==> src/rtl/seq_detect_param.sv <==
// seq_detect_param
//   Serial bit-sequence detector with a run-time programmable SEQ_LEN-bit
//   pattern. Emits a registered one-cycle `detected` pulse on every match,
//   in either overlapping or non-overlapping mode.
//
//   Optional feature macro: SEQ_DETECT_CNT_EN
//     defined   -> saturating match counter and cnt_clr are built in
//     undefined -> match_cnt is tied to 0, cnt_clr is ignored
//
// Ports
//   clk        in   1        rising-edge clock
//   rst_n      in   1        asynchronous active-low reset
//   data_valid in   1        qualifies `data`
//   data       in   1        serial input bit
//   pat_wr     in   1        load strobe for pat_in (also restarts the window)
//   pat_in     in   SEQ_LEN  new pattern, bit 0 = first bit expected
//   overlap    in   1        1 = overlapping matches, 0 = non-overlapping
//   cnt_clr    in   1        synchronous clear of match_cnt
//   detected   out  1        one-cycle match pulse
//   match_cnt  out  CNT_W    saturating match count
//   state      out  2        FSM state (0 EMPTY, 1 FILL, 2 FULL)
module seq_detect_param #(
  parameter int                 SEQ_LEN         = 4,
  parameter logic [SEQ_LEN-1:0] DEFAULT_PATTERN = 4'b1001,
  parameter int                 CNT_W           = 8
) (
  input  logic               clk,
  input  logic               rst_n,
  input  logic               data_valid,
  input  logic               data,
  input  logic               pat_wr,
  input  logic [SEQ_LEN-1:0] pat_in,
  input  logic               overlap,
  input  logic               cnt_clr,
  output logic               detected,
  output logic [CNT_W-1:0]   match_cnt,
  output logic [1:0]         state
);

  localparam int             FW       = $clog2(SEQ_LEN + 1);
  localparam logic [FW-1:0]  FILL_MAX = FW'(SEQ_LEN);

  typedef enum logic [1:0] {
    ST_EMPTY = 2'd0,
    ST_FILL  = 2'd1,
    ST_FULL  = 2'd2,
    ST_BAD   = 2'd3
  } state_t;

  state_t             r_state, w_state_n;
  logic [SEQ_LEN-1:0] r_pat,   w_pat_n;
  logic [SEQ_LEN-1:0] r_hist,  w_hist_n;
  logic [FW-1:0]      r_fill,  w_fill_n;
  logic               r_det;

  logic [SEQ_LEN-1:0] w_hist_sh;
  logic [FW-1:0]      w_fill_inc;
  logic               w_match;

  // Window after accepting the current bit; hist[0] is always the oldest.
  assign w_hist_sh  = {data, r_hist[SEQ_LEN-1:1]};
  assign w_fill_inc = (r_fill == FILL_MAX) ? r_fill : r_fill + 1'b1;

  // A pattern load discards the coincident data bit, and the illegal state
  // only recovers, so neither can produce a match.
  assign w_match = data_valid && !pat_wr && (r_state != ST_BAD) &&
                   (w_fill_inc == FILL_MAX) && (w_hist_sh == r_pat);

  always_comb begin
    w_state_n = r_state;
    w_pat_n   = r_pat;
    w_hist_n  = r_hist;
    w_fill_n  = r_fill;
    if (pat_wr) begin
      w_pat_n   = pat_in;
      w_hist_n  = '0;
      w_fill_n  = '0;
      w_state_n = ST_EMPTY;
    end else if (r_state == ST_BAD) begin
      w_hist_n  = '0;
      w_fill_n  = '0;
      w_state_n = ST_EMPTY;
    end else if (data_valid) begin
      w_hist_n = w_hist_sh;
      if (w_match && !overlap) begin
        w_fill_n  = '0;
        w_state_n = ST_EMPTY;
      end else begin
        w_fill_n  = w_fill_inc;
        w_state_n = (w_fill_inc == FILL_MAX) ? ST_FULL : ST_FILL;
      end
    end
  end

  always_ff @(posedge clk or negedge rst_n) begin
    if (!rst_n) begin
      r_state <= ST_EMPTY;
      r_pat   <= DEFAULT_PATTERN;
      r_hist  <= '0;
      r_fill  <= '0;
      r_det   <= 1'b0;
    end else begin
      r_state <= w_state_n;
      r_pat   <= w_pat_n;
      r_hist  <= w_hist_n;
      r_fill  <= w_fill_n;
      r_det   <= w_match;
    end
  end

  assign detected = r_det;
  assign state    = r_state;

`ifdef SEQ_DETECT_CNT_EN
  logic [CNT_W-1:0] r_cnt;

  // Clear wins over count, but a match in the clearing cycle still counts.
  always_ff @(posedge clk or negedge rst_n) begin
    if (!rst_n) begin
      r_cnt <= '0;
    end else if (cnt_clr) begin
      r_cnt <= w_match ? CNT_W'(1) : '0;
    end else if (w_match && (r_cnt != '1)) begin
      r_cnt <= r_cnt + 1'b1;
    end
  end

  assign match_cnt = r_cnt;
`else
  logic w_unused_cnt_clr;
  assign w_unused_cnt_clr = cnt_clr;
  assign match_cnt        = '0;
`endif

endmodule

==> config.mk <==
export PLATFORM = asap7
export DESIGN_NAME = seq_detect_param
export DESIGN_NICKNAME = d
export VERILOG_FILES = /design/src/rtl/seq_detect_param.sv
export SDC_FILE = /design/constraint.sdc
export NUM_CORES = 1
export LEC_CHECK = 0
export BUFFER_PORTS_ARGS = -buffer_cell BUFx2_ASAP7_75t_R
export CORE_MARGIN = 1
export CORE_UTILIZATION = 53
export CORNER = TC
export DETAILED_ROUTE_END_ITERATION = 12
export GPL_TIMING_DRIVEN = 1
export PLACE_DENSITY = 0.78
export SYNTH_ARGS = -nofsm -noshare
export SYNTH_HDL_FRONTEND = slang
export SYNTH_SLANG_ARGS = --single-unit
==> constraint.sdc <==
# times in ps, capacitances in fF
create_clock -name clk -period 450 [get_ports clk]
set_input_delay 22.5 -clock clk [delete_from_list [all_inputs] [get_ports clk]]
set_output_delay 22.5 -clock clk [all_outputs]
set_load 1 [all_outputs]
=== Word level (Yosys, flattened, before mapping) ===
Cells that the tools add are included.

* Add/sub/neg operators: 1
* Equality and inequality tests: 5
* Muxes and demuxes: 13
* Reduce and logical (&&, ||, !) cells: 8

{| class="wikitable"
|+ Operators with widths
! cell !! count
|-
| $mux W3 || 5
|-
| $mux W4 || 3
|-
| $mux W2 || 5
|-
| $eq A3 B3 Y1 const B || 2
|-
| $logic_and A1 B1 Y1 || 5
|-
| $eq A4 B4 Y1 || 1
|-
| $add A3 B1 Y3 const B || 1
|-
| $reduce_bool A3 Y1 || 1
|-
| $eq A2 B2 Y1 const B || 1
|-
| $logic_not A1 Y1 || 2
|-
| $ne A2 B2 Y1 const B || 1
|}

* Flip-flop bits (word level): 14
* Input port bits: 11
* Output and inout port bits: 11
* Logic and storage cells: 32

=== Depth between registers and ports, before layout ===
Gate-level depths: netlist of run 1.

* Depth in word-level cells: 10
* Mapped depth: 5
* Depth with buffers taken out: 5

=== Least setup slack after synthesis of run 1 ===
Ideal clock, no wire load.

* Path type: reg2reg
* Start: register r_fill[0]
* End: register r_fill[2]
* Setup time: 25.3 ps
* Arrival: 188.9 ps
* Required time: 424.7 ps
* Slack: 235.8 ps
* Cell stages (with the launch flop): 6
* Path buffers: 0
* Period minus slack after synthesis: 214.2 ps
* Path through: DFFASRHQNx1 NOR2x1 AND2x2 OR2x2 AO32x1 AOI21x1

* Cells in the longest elaborated chain, start to end: 10
* Elaborated cells between the ends (all ways): 11
* Classes of those cells: add/sub: 1; eq/ne: 2; mux: 5; reduce/logical: 3

{| class="wikitable"
|+ Ends and longest elaborated chain
! what !! RTL line !! source
|-
| start, declared || 53 || <nowiki>logic [FW-1:0] r_fill, w_fill_n;</nowiki>
|-
| start signal, assigned || 106 || <nowiki>r_fill <= w_fill_n;</nowiki>
|-
| $add A3 B1 Y3 / $eq A3 B3 Y1 (equally long branches) || 62 || <nowiki>assign w_fill_inc = (r_fill == FILL_MAX) ? r_fill : r_fill + 1'b1;</nowiki>
|-
| $mux W3 * || 62 ||
|-
| $eq A3 B3 Y1 || 67 || <nowiki>(w_fill_inc == FILL_MAX) && (w_hist_sh == r_pat);</nowiki>
|-
| $logic_and A1 B1 Y1 || 66 || <nowiki>assign w_match = data_valid && !pat_wr && (r_state != ST_BAD) &&</nowiki>
|-
| $logic_and A1 B1 Y1 || 67 ||
|-
| $logic_and A1 B1 Y1 || 85 || <nowiki>if (w_match && !overlap) begin</nowiki>
|-
| $mux W3 * || 85 ||
|-
| $mux W3 * || 83 || <nowiki>end else if (data_valid) begin</nowiki>
|-
| $mux W3 * || 79 || <nowiki>end else if (r_state == ST_BAD) begin</nowiki>
|-
| $mux W3 * || 74 || <nowiki>if (pat_wr) begin</nowiki>
|}

Mark *: on every way between the ends. The rest lies on a longest branch, timed or not. The select of a mux whose other input is x is not followed.
A chain may end at the register's enable or synchronous reset.

=== Final worst setup path of run 1 ===
* Start: register r_hist[3]
* End: register r_state[1] (netlist: state[1])

* Cells in the longest elaborated chain, start to end: 7

{| class="wikitable"
|+ Ends and longest elaborated chain
! what !! RTL line !! source
|-
| start, declared || 52 || <nowiki>logic [SEQ_LEN-1:0] r_hist, w_hist_n;</nowiki>
|-
| start signal, assigned || 105 || <nowiki>r_hist <= w_hist_n;</nowiki>
|-
| $eq A4 B4 Y1 || 67 ||
|-
| $logic_and A1 B1 Y1 || 67 ||
|-
| $logic_and A1 B1 Y1 || 85 ||
|-
| $mux W2 || 85 ||
|-
| $mux W2 || 83 ||
|-
| $mux W2 || 79 ||
|-
| $mux W2 || 74 ||
|-
| end signal, assigned || 103 || <nowiki>r_state <= w_state_n;</nowiki>
|-
| end, declared || 50 || <nowiki>state_t r_state, w_state_n;</nowiki>
|}

Every way passes these cells. The select of a mux whose other input is x is not followed.

==> run_results.csv, run 1 <==
group,metric,value,unit
run_status,outcome,"completed",
place,place_ws,226,ps
critical_path,rr_endpoint,"state[1]$_DFFE_PN0P_",
sta,fmax,4.50,GHz
power,vdd.ir_drop.worst,0.00170,V
logic_synthesis,synth_area,10.7,um2
critical_path,crit_end,"state[1]$_DFFE_PN0P_",
route,drtIter0Drc,5,
logic_synthesis,yosys.area.top_type,"DFFASRHQNx1",
critical_path,crit_required,474,ps
route,drc,0,
route,wl_m2,58,um
logic_synthesis,synth_cell_type_count,20,
clock_network,cts_buffer_depth,2,
final_layout,nFillCells,117,
logic_synthesis,synthArstFlopShare,100,%
clock_network,cts-root-buf,"BUFx2",
flow_run,drv_cap,0,
sta,setup_viol,0,
critical_path,rrSetupSlack,228,ps
route,detail-route-antenna-nets,0,
critical_path,reg2reg_depth,5,
sta,rsz0062_at_grt,"false",
die,boundaryPins,22,
clock_network,clk_latency,42,ps
global_routing,grt_pass1_wl,308,um
die,core,19.1,um2
logic_synthesis,yosys_warnings,1,
sta,holdWs,1.48,ps
logic_synthesis,synth_seq_cells,13,
critical_path,slowest_stage,"DFFASRHQNx1",
place,port_buffers,12,
route,detailroute.wirelength.m4,22,um
logic_synthesis,syn_inst,78,
clock_network,cts_tree,"done",
logic_synthesis,synthTopCellsByCount,"DFFASRHQNx1, BUFx2, INVx1",
logic_synthesis,synth-main-ff-cell,"DFFASRHQNx1",
clock_network,cts_setup_buffers,0,
route,wl_per_cell,1.25,um
sta,setup_tns,0,ps
power,power_per_cell_area,4700,nW/um2
final_layout,multi_input_area,4.51,um2
power,power,62.8,uW
critical_path,worstPathMaxFanout,3,
route,dr_total_vias,732,
global_routing,grt_usage,5.62,%
logic_synthesis,avgSynthCellArea,0.137,um2
power,leakage,0.00805,uW
critical_path,crit_start,"r_hist[3]$_DFFE_PN0P_",
clock_network,cts.htree.levels,1,
route,drt-pass1-iter-count,2,
die,die-area,42.0,um2
route,wirelength,177,um
final_layout,drive_gt1_share,33.6,%
sta,fin_skew,3.27,ps
critical_path,rr_startpoint,"r_hist[3]$_DFFE_PN0P_",
critical_path,slowest_delay,78,ps
sta,worst_slew_pin_slew,60.4,ps
sta,post-route-period-util,49.3,%
place,routabilityCongestion,0.488,
logic_synthesis,yosysSeqAreaShare,46.2,%
global_routing,grt_pass1_vias,776,
final_layout,nNetsFinal,122,
critical_path,critPathKind,"register to register",
logic_synthesis,synth_area_leaders,"DFFASRHQNx1, OA211x2, BUFx2",
die,die_w,6.48,um
sta,post-route-min-period,222,ps
sta,maxSlewViolCount,0,
critical_path,path_cells,"XNOR2x1, AND4x1, OA211x2, AOI21x1, AO32x1",
sta,worst_slack,228,ps
clock_network,clkSinkCount,13,
global_routing,grt_max_degree,13,
logic_synthesis,post-synth-top-count-cell,"DFFASRHQNx1",
die,die_y,6.48,um
route,vias_per_cell,5.15,
clock_network,cts_resized,0,
global_routing,overflow,0,
sta,timing.slew.headroom,81.1,%
sta,hold_violations,0,
route,wl_m3,91,um
critical_path,start_kind,"register",
die,fp-row-count,16,
clock_network,cts_buffers,3,
final_layout,area_delta_synth_final,25.3,%
critical_path,endpoint_kind,"register",
die,initial_utilization,55.7,%
final_layout,diodes,0,
hold_path,hold_path.class,"input port to asynchronous set/reset pin",
clock_network,path_clk_slew,25,ps
place,dp_hpwl,131,um
final_layout,seq_area,4.93,um2
logic_synthesis,synth_top_area_share,46.2,%
critical_path,crit_arrival,246,ps
-- cell families after synthesis --
family / Yosys count / synth area share, %
AO/OA/AOI/OAI: 18 / 18.3
flip-flops: 13 / 46.2
XOR/XNOR: 3 / 4.92
other: 2 / 0.821
AND/OR/NAND/NOR: 23 / 19.0
buffers and inverters: 19 / 10.7
-- critical path: cells and delay by family, from the launching register on --
kind             cells  cell delay [ps]
flip-flops           1               78
AO/OA/AOI/OAI        3               77
XOR/XNOR             1               29
AND/OR/NAND/NOR      1               20
-- report_power, final --
part | leakage, uW | internal, uW | switching [uW]
clock network | 0.000273 | 9.03 | 11.1
registers | 0.00206 | 25.9 | 2.72
logic | 0.00572 | 6.89 | 7.15
total | 0.00805 | 41.8 | 20.9
-- per-layer routing --
metal  global-route usage [%]  share of wire, %  up-vias
M4                       2.90                12       11
M5                       1.54               2.3        0
M6                          0                 0        0
M2                       11.4                33      395
M7                          0                 0        -
M3                       11.7                51       43
M1                          -                 -      283
-- metrics by stage --
step,cell area (um2),util (%),instances
6_report,13.4,69.8,142
5_1_grt,13.4,69.8,142
4_1_cts,13.4,69.8,142
3_5_place_dp,12.6,65.6,131
3_3_place_gp,12.6,65.6,131
2_1_floorplan,11.5,-,97
-- repair_timing --
item / in CTS / in global routing
hold buffers: 7 / 0
hold endpoints to repair: 17 / 0
endpoints found under the setup margin: 0 / 0
-- placed cells by master, fill, tap and decap left out --
master        n
OA211x2       6
AO32x1        2
AND2x2        3
OR3x1         1
AND4x1        1
NOR2x1        7
BUFx2        23
OA21x2        2
NAND2x1       6
AO21x1        4
AND3x1        2
XNOR2x1       3
TIEHIx1      13
AOI21x1       3
OAI21x1       1
DFFASRHQNx1  13
TIELOx1       8
OR2x2         3
INVx1         9
-- state kept, by name, summed over array words and instances, names as in the netlist --
signal	flops
r_fill	3
state	2
r_pat	4
r_hist	3
detected	1
-- final cells by class --
| type | count | area share, % |
|---|---|---|
| tie cells | 21 | 6.88 |
| repair buffers | 19 | 10.4 |
| multi-input cells | 44 | 33.7 |
| inverters | 9 | 2.95 |
| flip-flops and latches | 13 | 36.9 |
| well taps | 32 | 6.99 |
| clock buffers | 4 | 2.18 |
-- how the worst min path moves through the flow --
stage / slack [ps] / end / start / cells past startpoint
2_1_floorplan: -4 / r_pat[0]$_DFFE_PN1P_ / rst_n / 0
3_3_place_gp: 30 / detected$_DFF_PN0_ / rst_n / 1
3_5_place_dp: 30 / state[0]$_DFFE_PN0P_ / rst_n / 1
4_1_cts: 2 / r_pat[0]$_DFFE_PN1P_ / rst_n / 3
5_1_grt: 2 / r_pat[0]$_DFFE_PN1P_ / rst_n / 3
6_report: 1 / r_pat[0]$_DFFE_PN1P_ / rst_n / 3
(Power assumes the default switching activity.)
==> inputs of run 2 (changes only) <==
- CORE_UTILIZATION: 53 -> 47
- PLACE_DENSITY: 0.78 -> 0.73
- clock period: 450 -> 185 ps (I/O delays scaled with it)
==> run 2 against run 1 <==
The run now ends with negative setup slack unresolved. Register-to-register slack got worse by 250 ps. First-iteration DRC count rose to 5.6 times the previous value. Clock power rose by 140%. Sequential power rose by 140%. Final area rose by 9.3%. Cell count rose by 11%. Count of clock-buffer cells in the layout did not move. Via count rose by 8.3%. Worst setup slack got worse by 250 ps. Non-clock buffer count rose by 14.
==> run_results.csv, run 2 (synthesis gave the netlist of run 1 again) <==
group,metric,value,unit
die,die-area,45.7,um2
route,wirelength,188,um
final_layout,top_regs,"r_pat: 4 flops, r_fill: 3 flops, r_hist: 3 flops",
global_routing,overflow,0,
clock_network,clk_latency,41,ps
sta,holdWs,1.48,ps
sta,hold_violations,0,
route,detail-route-antenna-nets,0,
sta,worst_slew_pin_slew,60.6,ps
critical_path,crit_required,209,ps
final_layout,regMostFlops,"r_pat",
critical_path,worstPathMaxFanout,2,
global_routing,grt_usage,5.57,%
die,die_w,6.76,um
global_routing,busiest_layer,"M2",
sta,post-route-period-util,113,%
final_layout,nNetsFinal,136,
global_routing,use_m4,3.46,%
route,drc,0,
route,wl_per_cell,1.19,um
flow_run,drv_cap,0,
sta,timing.slew.headroom,81.1,%
route,dr_total_vias,793,
clock_network,path_clk_slew,25,ps
clock_network,cts_buffer_depth,2,
sta,setup_viol,4,
final_layout,largest_register_ffs,4,
place,port_buffers,12,
die,initial_utilization,49.4,%
power,leakage,0.00958,uW
die,fp-row-count,17,
route,vias_per_cell,5.02,
critical_path,crit_arrival,234,ps
hold_path,hold_path.class,"input port to register",
sta,fin_skew,3.08,ps
run_status,outcome,"finished with violations",
final_layout,area_delta_synth_final,36.9,%
die,core,21.6,um2
final_layout,mostFrequentLayoutCells,"BUFx2, DFFASRHQNx1, TIEHIx1, BUFx3, INVx1",
critical_path,critPathKind,"register to register",
global_routing,grtUsagem2,11.2,%
clock_network,cts_tree,"done",
final_layout,layout_commonest_cell,"BUFx2",
global_routing,grt_pass1_wl,312,um
final_layout,nFillCells,117,
power,power_per_cell_area,11000,nW/um2
sta,post-route-min-period,210,ps
place,routabilityCongestion,0.485,
final_layout,final_cells,158,
run_status,violations,"negative setup slack",
place,dp_cells,144,
final_layout,diodes,0,
critical_path,start_kind,"register",
global_routing,grt_use_m3,11.1,%
final_layout,drive_gt1_share,41.1,%
sta,rsz0062_at_grt,"true",
route,drt-pass1-iter-count,3,
sta,fmax,4.77,GHz
route,drtIter0Drc,28,
die,die_y,6.76,um
clock_network,cts.htree.levels,1,
critical_path,rrSetupSlack,-25,ps
global_routing,grt_pass1_vias,780,
power,vdd.ir_drop.worst,0.00461,V
place,dp_hpwl,147,um
sta,maxSlewViolCount,0,
clock_network,cts_buffers,3,
die,boundaryPins,22,
clock_network,cts-root-buf,"BUFx2",
sta,worst_slack,-24.7,ps
critical_path,endpoint_kind,"register",
global_routing,grt_max_degree,14,
clock_network,clkSinkCount,13,
[run 2: cell count changes in the layout (fill, tap and decap cells not counted)]
cell   delta
BUFx3    +11
BUFx2     +3
[run 2: timing repair]
| action | in CTS | in global routing |
|---|---|---|
| hold buffers | 8 | 2 |
| setup buffers | 0 | 0 |
| gates resized for setup | 0 | 0 |
| pin swaps | 1 | 4 |
| endpoints found under the setup margin | 4 | 4 |
| endpoints found under the hold margin | 18 | 2 |
[run 2: path summary, 6_finish.rpt]
path,cells after the start,to,start
max in group asynchronous,4,r_pat[0]$_DFFE_PN1P_,rst_n
worst max register to register,5,state[1]$_DFFE_PN0P_,r_pat[0]$_DFFE_PN1P_
worst min-delay path,3,r_pat[0]$_DFFE_PN1P_,pat_in[0]
min in group asynchronous,4,r_pat[2]$_DFFE_PN0P_,rst_n
worst min register to register,2,state[1]$_DFFE_PN0P_,state[1]$_DFFE_PN0P_
worst max-delay path,5,state[1]$_DFFE_PN0P_,r_pat[0]$_DFFE_PN1P_
[run 2: worst max-delay path: stages (launching register included)]
cell         delay, ps
DFFASRHQNx1         71
XNOR2x1             28
AND4x1              19
OA211x2             37
AOI21x1             12
AO32x1              25
[run 2: stage by stage]
step | utilization (%) | setup TNS, ps | setup slack [ps] | area (um2) | total power, uW
global placement | 62.9 | -44.1 | -19.3 | 13.6 | 110
finish | 67.7 | -57.2 | -24.7 | 14.6 | 161
CTS | 67.0 | -61.0 | -24.7 | 14.4 | 160
floorplan | - | -73.4 | -26.1 | 11.5 | 97.8
detailed placement | 62.9 | -50.8 | -21.9 | 13.6 | 111
global route | 67.7 | -79.9 | -29.6 | 14.6 | 167
[run 2: area by class of cell]
type                            count  area, um2  share of cell area (%)
Timing Repair Buffer               33       2.57                    17.6
Sequential cell                    13       4.93                    33.8
Inverter                            9      0.394                    2.70
Tie cell                           21      0.919                    6.29
Tap cell                           34      0.991                    6.79
Clock buffer                        4      0.292                    2.00
Multi-Input combinational cell     44       4.51                    30.9
[run 2: layer usage]
layer | wire (um) | share of wire, %
M7 | 0 | 0
M6 | 0 | 0
M5 | 5 | 2.7
M4 | 25 | 13
M3 | 93 | 49
M2 | 63 | 34
[run 2: where the power goes]
part,internal [uW],total (uW),switching (uW)
Clock,22.0,48.7,26.7
Combinational,23.8,44.7,20.9
Sequential,63.0,67.9,4.91
Total,109,161,52.5
==> inputs of run 3 (changes only) <==
- ABC_AREA: not set -> 1
- CORE_MARGIN: 1 -> not set
==> run 3 against run 2 <==
Worst setup slack improved by 9.3 ps. The run still ends with negative setup slack unresolved. Maximum frequency increased by 4.6%. Synthesized cell count increased by 5.1%. Via count increased by 6.7%. Sequential cell count unchanged. Register-to-register slack improved by 9 ps. Cell count increased by 11%.
==> run_results.csv, run 3 <==
group,metric,value,unit
clock_network,cts.htree.levels,1,
final_layout,mostFrequentLayoutCells,"BUFx2, BUFx3, DFFASRHQNx1, TIEHIx1",
global_routing,grt_max_degree,14,
route,wirelength,196,um
hold_path,min_to,"r_hist[3]$_DFFE_PN0P_",
critical_path,crit_required,211,ps
sta,maxSlewViolCount,0,
clock_network,cts_tree,"done",
critical_path,reg2reg_depth,5,
logic_synthesis,yosys_warnings,1,
logic_synthesis,synth_top_area_share,44.4,%
route,wl_per_cell,1.11,um
route,drtIter0Drc,15,
route,detail-route-antenna-nets,0,
die,boundaryPins,22,
die,initial_utilization,50.4,%
final_layout,layout_commonest_cell,"BUFx2",
route,drc,0,
logic_synthesis,synthTopCellsByCount,"DFFASRHQNx1, INVx1",
sta,timing.slew.headroom,81.8,%
critical_path,critPathKind,"register to register",
logic_synthesis,post-synth-top-count-cell,"DFFASRHQNx1",
global_routing,grt_usage,5.42,%
power,power_per_cell_area,10200,nW/um2
place,routabilityCongestion,0.511,
sta,setup_viol,8,
final_layout,nFillCells,128,
final_layout,diodes,0,
die,fp-row-count,17,
run_status,outcome,"finished with violations",
power,p_sw,54.9,uW
logic_synthesis,avgSynthCellArea,0.135,um2
logic_synthesis,syn_inst,82,
power,combinationalPowerShare,32.2,%
clock_network,cts-root-buf,"BUFx2",
power,internal_power,112,uW
place,dp_hpwl,149,um
power,swShare,32.9,%
final_layout,final_cells,176,
logic_synthesis,synth_area,11.1,um2
hold_path,hold_path.class,"input port to register",
run_status,violations,"negative setup slack",
final_layout,area_delta_synth_final,46.7,%
global_routing,grt_pass1_wl,329,um
logic_synthesis,synth_cell_type_count,22,
sta,fmax,4.99,GHz
route,drt-pass1-iter-count,3,
clock_network,path_clk_slew,23,ps
critical_path,rr_startpoint,"state[1]$_DFFE_PN0P_",
die,die_w,6.86,um
logic_synthesis,synthArstFlopShare,100,%
sta,fin_skew,2.79,ps
sta,worst_slew_pin_slew,58.1,ps
logic_synthesis,synth-main-ff-cell,"DFFASRHQNx1",
power,power_frac_clock,28.7,%
die,die-area,47.1,um2
hold_path,worstHoldStart,"data",
power,leakage,0.0122,uW
sta,rsz0062_at_grt,"true",
hold_path,hold_depth,3,
logic_synthesis,yosysSeqAreaShare,44.4,%
die,core,22.1,um2
sta,post-route-period-util,108,%
critical_path,crit_start,"state[1]$_DFFE_PN0P_",
clock_network,clk_latency,41,ps
global_routing,grt_pass1_vias,852,
clock_network,cts_buffer_depth,2,
critical_path,crit_arrival,227,ps
critical_path,endpoint_kind,"register",
clock_network,cts_buffers,3,
sta,hold_violations,0,
final_layout,regMostFlops,"r_pat",
critical_path,rr_endpoint,"r_fill[1]$_DFFE_PN0P_",
power,power,167,uW
place,port_buffers,12,
sta,post-route-min-period,200,ps
clock_network,clkSinkCount,13,
logic_synthesis,synth_area_leaders,"DFFASRHQNx1, AO21x1, NAND2x1",
critical_path,start_kind,"register",
power,vdd.ir_drop.worst,0.00371,V
critical_path,rrSetupSlack,-15,ps
die,die_y,6.86,um
final_layout,drive_gt1_share,45.8,%
route,vias_per_cell,4.81,
logic_synthesis,yosys.area.top_type,"DFFASRHQNx1",
critical_path,worstPathMaxFanout,5,
power,seqPwrFrac,39.0,%
logic_synthesis,synth_seq_cells,13,
sta,worst_slack,-15.5,ps
flow_run,drv_cap,0,
final_layout,nNetsFinal,154,
final_layout,top_regs,"r_pat: 4 flops, r_fill: 3 flops, r_hist: 3 flops",
route,dr_total_vias,846,
final_layout,largest_register_ffs,4,
global_routing,overflow,0,
place,dp_cells,156,
==> run 3: cell count changes after synthesis, moves of 3 or more <==
cell / before / now
OAI21x1: 1 / 5
OA211x2: 6 / 2
XNOR2x2: 0 / 3
XNOR2x1: 3 / 0
AO21x1: 4 / 8
==> run 3: area by class of cell <==
type / instances / area [um2] / share of cell area, %
clock buffer: 4 / 0.292 / 1.79
inverter: 11 / 0.612 / 3.76
multi-input combinational: 46 / 4.81 / 29.5
sequential: 13 / 4.93 / 30.2
tap: 34 / 0.991 / 6.08
tie: 21 / 0.919 / 5.64
timing repair buffer: 47 / 3.75 / 23.0
==> run 3: through the flow <==
| stage | utilization, % | setup TNS [ps] | hold WS, ps | instance area [um2] | setup slack, ps |
|---|---|---|---|---|---|
| finish | 73.9 | -84.2 | 4.58 | 16.3 | -15.5 |
| global placement | 66.4 | -53.1 | 16.1 | 14.7 | -15.2 |
| detailed placement | 66.4 | -63.2 | 16.9 | 14.7 | -17.7 |
| floorplan | - | -81.3 | -17.4 | 11.9 | -29.7 |
| CTS | 71.5 | -74.0 | 0.496 | 15.8 | -15.8 |
| global route | 73.9 | -117 | 1.49 | 16.3 | -22.3 |
==> run 3: kinds of logic after synthesis <==
family | count (synthesis) | synth area share, %
simple gates | 26 | 22.0
flops | 13 | 44.4
compound gates | 17 | 15.7
xor+xnor | 3 | 4.33
buf+inv | 21 | 12.7
other cells | 2 | 0.787
==> run 3: routing by layer <==
metal	track usage (%)	wire length, um	vias up
M1	-	-	346
M2	10.9	72	449
M3	10.9	99	40
M4	2.23	15	11
M5	2.54	8	0
M6	0	0	0
M7	0	0	-
==> run 3: worst max-delay path by stage <==
stage	cells past startpoint	slack, ps	to
after global placement	7	-15	state[1]$_DFFE_PN0P_
after CTS	7	-16	r_fill[2]$_DFFE_PN0P_
final	5	-15	r_fill[1]$_DFFE_PN0P_
after global routing	7	-22	r_fill[2]$_DFFE_PN0P_
after detailed placement	7	-18	state[1]$_DFFE_PN0P_
after floorplan	7	-30	r_fill[2]$_DFFE_PN0P_
==> run 3: critical path, stage by stage (launching register included) <==
cell and delay, ps:
DFFASRHQNx1 74, INVx6 11, AOI21x1 24, BUFx3 26, AND4x2 32, AO21x1 18
==> run 3: repair_timing <==
| action | in CTS | in global routing |
|---|---|---|
| hold buffers | 9 | 4 |
| gates resized for setup | 0 | 2 |
| setup buffers | 2 | 1 |
| endpoints found under the hold margin | 19 | 3 |
| pin swaps | 3 | 2 |
| endpoints found under the setup margin | 7 | 7 |
==> run 3: power by group through the flow <==
stage | Combinational (uW) | Sequential [uW] | Clock (uW)
floorplan | 30.2 | 67.8 | 0
global placement | 45.4 | 66.8 | 0
detailed placement | 45.9 | 66.8 | 0
CTS | 50.7 | 65.1 | 49.0
global route | 56.3 | 65.4 | 52.8
finish | 53.8 | 65.1 | 48.0
